**config.mk**
```make
export PLATFORM = asap7
export DESIGN_NAME = mem_arbiter
export DESIGN_NICKNAME = d
export VERILOG_FILES = /design/src/rtl/mem_arbiter.sv
export SDC_FILE = /design/constraint.sdc
export NUM_CORES = 1
export LEC_CHECK = 0
export BUFFER_PORTS_ARGS = -buffer_cell BUFx2_ASAP7_75t_R
export CAP_MARGIN = 40
export CELL_PAD_IN_SITES_DETAIL_PLACEMENT = 0
export CELL_PAD_IN_SITES_GLOBAL_PLACEMENT = 1
export CORE_ASPECT_RATIO = 0.6
export CORE_MARGIN = 1
export CORE_UTILIZATION = 39
export CORNER = BC
export DETAILED_ROUTE_END_ITERATION = 10
export HOLD_SLACK_MARGIN = 3.0
export PLACE_DENSITY = 0.88
export SLEW_MARGIN = 30
export SYNTH_ARGS = -nofsm -noshare
export SYNTH_HDL_FRONTEND = slang
export SYNTH_SLANG_ARGS = --single-unit
```
**constraint.sdc**
```tcl
# times in ps, capacitances in fF
create_clock -name clk_i -period 230 [get_ports clk_i]
set_input_delay 46 -clock clk_i [delete_from_list [all_inputs] [get_ports clk_i]]
set_output_delay 46 -clock clk_i [all_outputs]
set_load 2 [all_outputs]
```
**src/rtl/mem_arbiter.sv**
```systemverilog
// -----------------------------------------------------------------------------
// mem_arbiter
//   Arbitrates a fetch requester (i_*) and a load/store requester (d_*) onto a
//   single shared memory port (m_*). Only one transaction is ever outstanding.
//   Data requests normally win a tie. Fetch wins once it has been passed over
//   STARVE_LIMIT consecutive times.
//
//   Transaction flow: IDLE (grant + latch) -> REQ (valid/ready handshake)
//                     -> RESP (wait for response) -> ACK (one-cycle ack).
//
// Ports
//   clk_i, arstn_i         clock, asynchronous active-low reset
//   i_req_i, i_addr_i      fetch request (always a read)
//   i_rdata_o, i_ack_o,    fetch response; rdata holds until the next fetch ack
//   i_err_o
//   d_req_i, d_we_i,       load/store request
//   d_addr_i, d_wdata_i,
//   d_wstrb_i
//   d_rdata_o, d_ack_o,    load/store response; rdata holds until the next
//   d_err_o                data ack, and is zero for writes
//   m_req_valid_o/ready_i  shared memory request handshake
//   m_we_o, m_addr_o,      shared memory request payload
//   m_wdata_o, m_wstrb_o
//   m_resp_valid_i,        shared memory response
//   m_rdata_i, m_err_i
//   busy_o                 high whenever a transaction is in flight
//   grant_o                current owner: 00 none, 01 fetch, 10 data
// -----------------------------------------------------------------------------
module mem_arbiter #(
  parameter int unsigned STARVE_LIMIT = 3
) (
  input  logic        clk_i,
  input  logic        arstn_i,
  // fetch requester
  input  logic        i_req_i,
  input  logic [63:0] i_addr_i,
  output logic [63:0] i_rdata_o,
  output logic        i_ack_o,
  output logic        i_err_o,
  // load/store requester
  input  logic        d_req_i,
  input  logic        d_we_i,
  input  logic [63:0] d_addr_i,
  input  logic [63:0] d_wdata_i,
  input  logic [7:0]  d_wstrb_i,
  output logic [63:0] d_rdata_o,
  output logic        d_ack_o,
  output logic        d_err_o,
  // shared memory port
  output logic        m_req_valid_o,
  input  logic        m_req_ready_i,
  output logic        m_we_o,
  output logic [63:0] m_addr_o,
  output logic [63:0] m_wdata_o,
  output logic [7:0]  m_wstrb_o,
  input  logic        m_resp_valid_i,
  input  logic [63:0] m_rdata_i,
  input  logic        m_err_i,
  // status
  output logic        busy_o,
  output logic [1:0]  grant_o
);

  typedef enum logic [1:0] {
    S_IDLE = 2'd0,
    S_REQ  = 2'd1,
    S_RESP = 2'd2,
    S_ACK  = 2'd3
  } state_t;

  localparam logic [1:0] G_NONE  = 2'b00;
  localparam logic [1:0] G_FETCH = 2'b01;
  localparam logic [1:0] G_DATA  = 2'b10;

  state_t      r_state;
  state_t      w_state_nxt;
  logic [1:0]  r_owner;
  logic [1:0]  r_starve;
  logic        r_we;
  logic [63:0] r_addr;
  logic [63:0] r_wdata;
  logic [7:0]  r_wstrb;
  logic [63:0] r_i_rdata;
  logic [63:0] r_d_rdata;
  logic        r_err;

  logic        w_fetch_wins;
  logic        w_grant_data;
  logic        w_grant_fetch;

  // Fetch has waited long enough: it takes the next tie.
  assign w_fetch_wins = (32'(r_starve) == STARVE_LIMIT);

  // Next-state and grant decision.
  always_comb begin
    // NOTE: every signal gets a default before the case so no path leaves it
    // unassigned; otherwise synthesis infers a latch.
    w_state_nxt   = r_state;
    w_grant_data  = 1'b0;
    w_grant_fetch = 1'b0;
    unique case (r_state)
      S_IDLE: begin
        if (d_req_i && !(i_req_i && w_fetch_wins)) begin
          w_grant_data = 1'b1;
          w_state_nxt  = S_REQ;
        end else if (i_req_i) begin
          w_grant_fetch = 1'b1;
          w_state_nxt   = S_REQ;
        end
      end
      S_REQ:   if (m_req_ready_i)  w_state_nxt = S_RESP;
      S_RESP:  if (m_resp_valid_i) w_state_nxt = S_ACK;
      S_ACK:   w_state_nxt = S_IDLE;
      default: w_state_nxt = S_IDLE;
    endcase
  end

  // NOTE: all sequential state uses non-blocking assignments so every register
  // samples the pre-edge values, independent of statement order.
  always_ff @(posedge clk_i or negedge arstn_i) begin
    if (!arstn_i) begin
      r_state   <= S_IDLE;
      r_owner   <= G_NONE;
      r_starve  <= 2'd0;
      r_we      <= 1'b0;
      r_addr    <= '0;
      r_wdata   <= '0;
      r_wstrb   <= '0;
      r_i_rdata <= '0;
      r_d_rdata <= '0;
      r_err     <= 1'b0;
    end else begin
      r_state <= w_state_nxt;
      unique case (r_state)
        S_IDLE: begin
          // Request payload is captured once; requester changes after the
          // grant have no effect on the memory request.
          if (w_grant_data) begin
            r_owner <= G_DATA;
            r_we    <= d_we_i;
            r_addr  <= d_addr_i;
            r_wdata <= d_wdata_i;
            r_wstrb <= d_wstrb_i;
          end else if (w_grant_fetch) begin
            r_owner <= G_FETCH;
            r_we    <= 1'b0;
            r_addr  <= i_addr_i;
            r_wdata <= '0;
            r_wstrb <= '0;
          end
          // Starve counter only counts data grants that overtook a waiting
          // fetch; it saturates at 3.
          if (!i_req_i || w_grant_fetch) begin
            r_starve <= 2'd0;
          end else if (w_grant_data && (r_starve != 2'd3)) begin
            r_starve <= r_starve + 2'd1;
          end
        end
        S_RESP: begin
          if (m_resp_valid_i) begin
            r_err <= m_err_i;
            if (r_owner == G_DATA) begin
              r_d_rdata <= r_we ? 64'd0 : m_rdata_i;
            end else begin
              r_i_rdata <= m_rdata_i;
            end
          end
        end
        S_ACK:   r_owner <= G_NONE;
        default: ;
      endcase
    end
  end

  // Outputs are decoded from registered state only.
  assign busy_o        = (r_state != S_IDLE);
  assign grant_o       = r_owner;

  assign m_req_valid_o = (r_state == S_REQ);
  assign m_we_o        = r_we;
  assign m_addr_o      = r_addr;
  assign m_wdata_o     = r_wdata;
  assign m_wstrb_o     = r_wstrb;

  assign i_ack_o       = (r_state == S_ACK) && (r_owner == G_FETCH);
  assign i_err_o       = i_ack_o && r_err;
  assign i_rdata_o     = r_i_rdata;

  assign d_ack_o       = (r_state == S_ACK) && (r_owner == G_DATA);
  assign d_err_o       = d_ack_o && r_err;
  assign d_rdata_o     = r_d_rdata;

endmodule

```
==> results_dict.tcl, run 1 <==
set metrics [dict create \
    holdCritStartpoint "d_wdata_i[10]" \
    hold_depth 3 \
    max_freq_ghz 4.36 \
    synth_top_area_cell "DFFASRHQNx1" \
    clock_skew_ps 6.02 \
    drc 0 \
    grt_max_degree 65 \
    yosys_warnings 1 \
    h-tree-depth 1 \
    cp_cell_sequence "INVx1 -> OR5x1 -> INVx1 -> BUFx3" \
    via_per_inst 6.51 \
    syn-cell-area_um2 180 \
    n_antenna_cell 0 \
    gp_congestion 0.573 \
    synth-seq-cells 272 \
    die_y_um 18.6 \
    peakVddDrop_v 0.0145 \
    drive_gt1_share_pct 47.9 \
    required_ps 184 \
    track_usage_pct 11.0 \
    wl_m4_um 856 \
    synthCells 1184 \
    cts-root-buf "BUFx8" \
    m3_length_mm 2.25 \
    power_density_nw_per_um2 35500 \
    fp-row-count 61 \
    worst_pin_slew_ps 188 \
    dpl.cell_count 2106 \
    fin_area_um2 251 \
    yosysSeqAreaShare_pct 57.3 \
    clkSinkCount 272 \
    r2r_slack_ps 2 \
    yosysMostFrequentCell "INVx1" \
    stdcell_count 2293 \
    grt-ovfl-total 0 \
    area_growth_pct 39.6 \
    vias 14900 \
    grt_setup_unrepaired "true" \
    netlist_top_cells_count "INVx1 (276), DFFASRHQNx1 (272), AO21x1 (76)" \
    r2r_start "r_state[0]$_DFFE_PN0P_" \
    async_flop_share_pct 100 \
    clk_pin_slew_worst_paths_ps 19 \
    leakage_nw 118 \
    slowest_delay_ps 45 \
    first_pass_iters 3 \
    fin_crit_ps 229 \
    ys_top_cells_by_area "DFFASRHQNx1 (57%), INVx1 (6.7%), AO22x1 (5.3%), OA22x2 (5.2%), AO21x1 (3.7%)" \
    die-area_um2 554 \
    slowest_stage "DFFASRHQNx1" \
    cts_tree "done" \
    end_kind "output port" \
    hold_viol_final 0 \
    wl_m2_mm 1.72 \
    crit_family "flip-flops" \
    setup_tns_ps 0 \
    insertion_delay_ps 64 \
    maxSlewViolCount 0 \
    synthFlopType "DFFASRHQNx1" \
    r2r_cells 5 \
    io_pins 545 \
    io_buffers 544 \
    slew_headroom_pct 41.3 \
    critical_path.max_fanout 5 \
    yosysTopAreaCellShare_pct 57.3 \
    hold_class "in -> reg" \
    die_w_um 29.7 \
    grt_pass1_wl_mm 7.84 \
    ant_nets 0 \
    holdPathEnd "m_wdata_o[10]$_DFFE_PN0P_" \
    fin_crit_sh_pct 99.6 \
    path_buf_inv 3 \
    critPathLaunchType "register" \
    place_ws_ps 14.5 \
    start_util_pct 39.4 \
    wl_per_cell_um 2.26 \
    critPathArrivalTime_ps 183 \
    fin_ws_ps 0.819 \
    wl_mm 5.19 \
    dp_hpwl_mm 3.89 \
    drtIter0Drc 321 \
    crit_path_start "grant_o[0]$_DFFE_PN0P_" \
    nets 2404 \
    grt_pass1_vias 14300 \
    cpMostUsedCell "INVx1" \
    place_area_um2 233 \
    cts_buffers 15 \
    finalSetupViolCount 0 \
    synth.distinct_cells 29 \
    fp.coreArea_um2 456 \
    syn_avg_cell_area_um2 0.152 \
    status "completed" \
    ctsLongestPathBuffers 3 \
    reg2reg_to "d_rdata_o[60]$_DFFE_PN0P_" \
    cap_violations 0 \
    path_class "reg -> out" \
]
[report_power, final]
group,internal (mW),switching (mW)
Sequential,2.93,0.351
Clock,0.659,0.631
Combinational,2.12,2.22
[metrics by stage]
step | hold slack (ps) | total power, mW | utilization (%)
2_1_floorplan | 29.1 | 6.16 | -
3_3_place_gp | 45.9 | 7.51 | 51.1
3_5_place_dp | 46.1 | 7.55 | 51.1
4_1_cts | 3.00 | 8.93 | 54.9
5_1_grt | 3.03 | 9.20 | 55.0
6_report | 5.31 | 8.91 | 55.0
[routing by layer]
layer / track usage [%] / share of wire [%] / vias to the layer above
M1: - / - / 5391
M2: 24.0 / 33 / 7824
M3: 20.3 / 43 / 1309
M4: 6.81 / 16 / 395
M5: 3.85 / 7.1 / 0
M6: 0 / 0 / 0
M7: 0 / 0 / -
[worst reg2reg max path: stages, from the launching register on]
cell and delay (ps):
DFFASRHQNx1 46, BUFx2 22, NAND2x1 10, OR4x1 29, BUFx6f 18, AO21x1 95
[state kept, by name, indices dropped and copies added, names as in the netlist, 2 cells and up]
signal,cells
r_starve,2
r_state,2
m_addr_o,64
m_wdata_o,64
i_rdata_o,64
grant_o,2
m_wstrb_o,8
d_rdata_o,64
[cell usage in the layout, fill, tap and decap left out, types with 59 or more instances in the layout]
| cell | netlist | final |
|---|---|---|
| AND2x2 | 65 | 65 |
| AND3x1 | 68 | 68 |
| AO21x1 | 76 | 76 |
| AO21x2 | 59 | 59 |
| AO22x1 | 73 | 73 |
| BUFx2 | 66 | 697 |
| DFFASRHQNx1 | 272 | 272 |
| INVx1 | 276 | 275 |
| NAND2x1 | 66 | 66 |
| OA21x2 | 64 | 64 |
| OA22x2 | 64 | 64 |
| TIEHIx1 | 1 | 272 |
[cell type report]
class / instances / area (um2)
Clock buffer: 21 / 5.34
Clock inverter: 4 / 0.598
Fill cell: 2255 / 205
Inverter: 277 / 12.2
Multi-Input combinational cell: 554 / 57.9
Sequential cell: 272 / 103
Tap cell: 153 / 4.46
Tie cell: 272 / 11.9
Timing Repair Buffer: 740 / 55.7
[worst max-delay path by stage]
| stage | slack [ps] | depth (start not counted) | end |
|---|---|---|---|
| after CTS | -0.4 | 4 | i_err_o |
| final | 0.8 | 4 | d_err_o |
| after floorplan | 37 | 7 | m_addr_o[10]$_DFFE_PN0P_ |
| after global routing | -5 | 4 | d_err_o |
| after detailed placement | 14 | 5 | d_rdata_o[44]$_DFFE_PN0P_ |
| after global placement | 19 | 5 | d_rdata_o[40]$_DFFE_PN0P_ |
[cell families (layout without fill, tap and decap cells)]
kind of cell	count (synthesis)	count (layout)	synth area share, %
buf+inv	357	1042	10.5
compound gates	342	342	21.7
flops	272	272	57.3
simple gates	212	212	10.5
other cells	1	272	0.0243
[repair_timing]
item / 4_1_cts / 5_1_grt
resized for setup: 3 / 0
endpoints found under the setup margin: 6 / 3
pin swaps: 2 / 0
hold buffers: 145 / 8
hold endpoints to repair: 201 / 8
setup buffers: 8 / 0
cloned: 1 / 0
No activity file was read; power rests on OpenSTA's default activity.
==> inputs of run 2 (changes only) <==
--- a/config.mk
+++ b/config.mk
@@ -5,13 +5,14 @@
 export SDC_FILE = /design/constraint.sdc
 export NUM_CORES = 1
 export LEC_CHECK = 0
+export ABC_AREA = 1
 export BUFFER_PORTS_ARGS = -buffer_cell BUFx2_ASAP7_75t_R
 export CAP_MARGIN = 40
 export CELL_PAD_IN_SITES_DETAIL_PLACEMENT = 0
 export CELL_PAD_IN_SITES_GLOBAL_PLACEMENT = 1
 export CORE_ASPECT_RATIO = 0.6
 export CORE_MARGIN = 1
-export CORE_UTILIZATION = 39
+export CORE_UTILIZATION = 40
 export CORNER = BC
 export DETAILED_ROUTE_END_ITERATION = 10
 export HOLD_SLACK_MARGIN = 3.0
==> constraint.sdc (replaced) <==
# times in ps, capacitances in fF
create_clock -name clk_i -period 240 [get_ports clk_i]
set_input_delay 48 -clock clk_i [delete_from_list [all_inputs] [get_ports clk_i]]
set_output_delay 48 -clock clk_i [all_outputs]
set_load 2 [all_outputs]
==> run 2 against run 1 <==
First-iteration DRC count is 33% higher. Cell count is 20% higher. Core utilization is 2.3 points higher. Non-clock buffer count is 194 higher. Clock skew is 0.083 ps lower. Die area is 8.1% higher. Clock-buffer cell count is 1 lower. Power is 6.3% higher. Synthesized cell count is 23% higher. Critical path type unchanged. Critical endpoint is now i_err_o.
==> results_dict.tcl, run 2 <==
set metrics [dict create \
    status "completed" \
    layout_common_cells "BUFx2 (879), INVx1 (411), DFFASRHQNx1 (272), TIEHIx1 (272), NAND2x1 (255)" \
    ant_nets 0 \
    grt_pass1_vias 16400 \
    yosys_warnings 1 \
    fin_crit_sh_pct 97.0 \
    cts-root-buf "BUFx8" \
    multi_input_comb_area_um2 71.4 \
    leakage_nw 132 \
    ctsLongestPathBuffers 3 \
    drc 0 \
    insertion_delay_ps 66 \
    maxSlewViolCount 0 \
    die-area_um2 599 \
    dp_hpwl_mm 4.02 \
    end_kind "output port" \
    clk_pin_slew_worst_paths_ps 20 \
    via_per_inst 6.19 \
    utilization_pct 57.4 \
    fin_ws_ps 7.22 \
    p_clk_share_pct 12.9 \
    p_sw_mw 3.86 \
    syn-cell-area_um2 201 \
    area_growth_pct 42.4 \
    io_buffers 544 \
    grt_pass1_wl_mm 8.31 \
    nets 2863 \
    holdCritStartpoint "m_rdata_i[41]" \
    netlist_top_cells_count "INVx1 (412), DFFASRHQNx1 (272), NAND2x1 (258)" \
    vias 17100 \
    r2r_cells 7 \
    wl_per_cell_um 1.99 \
    cap_violations 0 \
    globalRoutem3Util_pct 21.0 \
    place_ws_ps 25.5 \
    wl_mm 5.48 \
    ys_top_cells_by_area "DFFASRHQNx1 (51%), NAND2x1 (11%), INVx1 (9.0%), OAI21x1 (7.5%), OAI22x1 (5.4%)" \
    fp.coreArea_um2 499 \
    yosysSeqAreaShare_pct 51.3 \
    comb_power_share_pct 53.2 \
    r2r_start "r_starve[0]$_DFFE_PN0P_" \
    max_freq_ghz 4.30 \
    gp_congestion 0.581 \
    path_class "reg -> out" \
    synth_top_area_cell "DFFASRHQNx1" \
    syn_avg_cell_area_um2 0.138 \
    yosysMostFrequentCell "INVx1" \
    grt_max_degree 128 \
    die_y_um 19.4 \
    power_frac_seq_pct 33.9 \
    fp-row-count 64 \
    synthFlopType "DFFASRHQNx1" \
    start_util_pct 40.3 \
    fin_crit_ps 233 \
    synth.distinct_cells 24 \
    hold_depth 4 \
    yosysTopAreaCellShare_pct 51.3 \
    io_pins 545 \
    switching_share_pct 40.8 \
    drive_gt1_share_pct 40.0 \
    grtUsagem2_pct 23.7 \
    place_area_um2 254 \
    cts_buffers 15 \
    clkSinkCount 272 \
    synth-seq-cells 272 \
    track_usage_pct 10.6 \
    finalSetupViolCount 0 \
    busiest_layer "M2" \
    seq_area_um2 103 \
    grt_setup_unrepaired "true" \
    worst_pin_slew_ps 143 \
    critPathLaunchType "register" \
    n_antenna_cell 0 \
    async_flop_share_pct 100 \
    fin_area_um2 286 \
    synthCells 1458 \
    hold_class "in -> reg" \
    drtIter0Drc 428 \
    clock_skew_ps 5.93 \
    hold_viol_final 0 \
    cts_tree "done" \
    first_pass_iters 4 \
    grt-ovfl-total 0 \
    final_common_cell "BUFx2" \
    critPathArrivalTime_ps 185 \
    die_w_um 30.9 \
    p_int_mw 5.61 \
    use_m4_pct 4.33 \
    crit_path_start "grant_o[0]$_DFFE_PN0P_" \
    fill_cells 2393 \
    critical_path.max_fanout 3 \
    power_density_nw_per_um2 33100 \
    p_total_mw 9.47 \
    setup_tns_ps 0 \
    slew_headroom_pct 55.3 \
    required_ps 192 \
    peakVddDrop_v 0.00981 \
    h-tree-depth 1 \
]
[run 2: worst paths after layout]
path                                             end  slack, ps
hold reg to reg             m_wdata_o[7]$_DFFE_PN0P_         39
min in group asynchronous  m_wdata_o[13]$_DFFE_PN0P_         10
hold / removal             d_rdata_o[41]$_DFFE_PN0P_          4
setup reg to reg            m_addr_o[21]$_DFFE_PN0P_         12
max in group asynchronous  m_wdata_o[38]$_DFFE_PN0P_        137
setup / recovery                             i_err_o          7
[run 2: what timing repair did]
action	in CTS	in global routing
cloned	0	2
endpoints found under the hold margin	302	4
resized for setup	2	5
pin swaps	2	6
hold buffers	331	5
endpoints found under the setup margin	5	34
setup buffers	5	4
[run 2: kinds of logic (layout without fill, tap and decap cells)]
| logic type | after synthesis | count (layout) | synth area share (%) |
|---|---|---|---|
| buffers and inverters | 503 | 1372 | 13.3 |
| AOI/OAI and AO/OA | 401 | 401 | 23.0 |
| and+or+nand+nor | 281 | 281 | 12.4 |
| DFF | 272 | 272 | 51.3 |
| other | 1 | 272 | 0.0218 |
[run 2: critical path: stages, from the launching register on]
cell and delay, ps:
DFFASRHQNx1 53, INVx1 14, AND3x1 22, AND2x2 15, BUFx3 13
[run 2: layout make-up]
cell class	instances	share of cell area (%)
tie	272	4.16
clock inverter	4	0.224
tap	161	1.64
timing repair buffer	934	24.9
sequential	272	36.0
inverter	414	6.34
multi-input combinational	682	24.9
clock buffer	20	1.78
[run 2: metrics by stage]
| stage | cells | hold slack, ps |
|---|---|---|
| global placement | 2387 | 38.9 |
| CTS | 2747 | 3.02 |
| global route | 2759 | 2.75 |
| detailed placement | 2387 | 38.8 |
| floorplan | 1729 | 31.1 |
| finish | 2759 | 3.53 |
[run 2: layer usage]
layer | share of wire (%) | wire length, um | vias to the layer above
M6 | 0 | 0 | 0
M7 | 0 | 0 | -
M4 | 13 | 715 | 410
M3 | 47 | 2570 | 1357
M1 | - | - | 6354
M5 | 6.7 | 368 | 2
M2 | 33 | 1820 | 8947
[run 2: power groups by stage]
| stage | registers [mW] | logic [mW] | clock network [mW] |
|---|---|---|---|
| after floorplan | 3.20 | 3.48 | 0 |
| after global placement | 3.25 | 4.69 | 0 |
| after detailed placement | 3.26 | 4.72 | 0 |
| after CTS | 3.21 | 5.00 | 1.23 |
| after global routing | 3.25 | 5.27 | 1.28 |
| final | 3.21 | 5.04 | 1.22 |
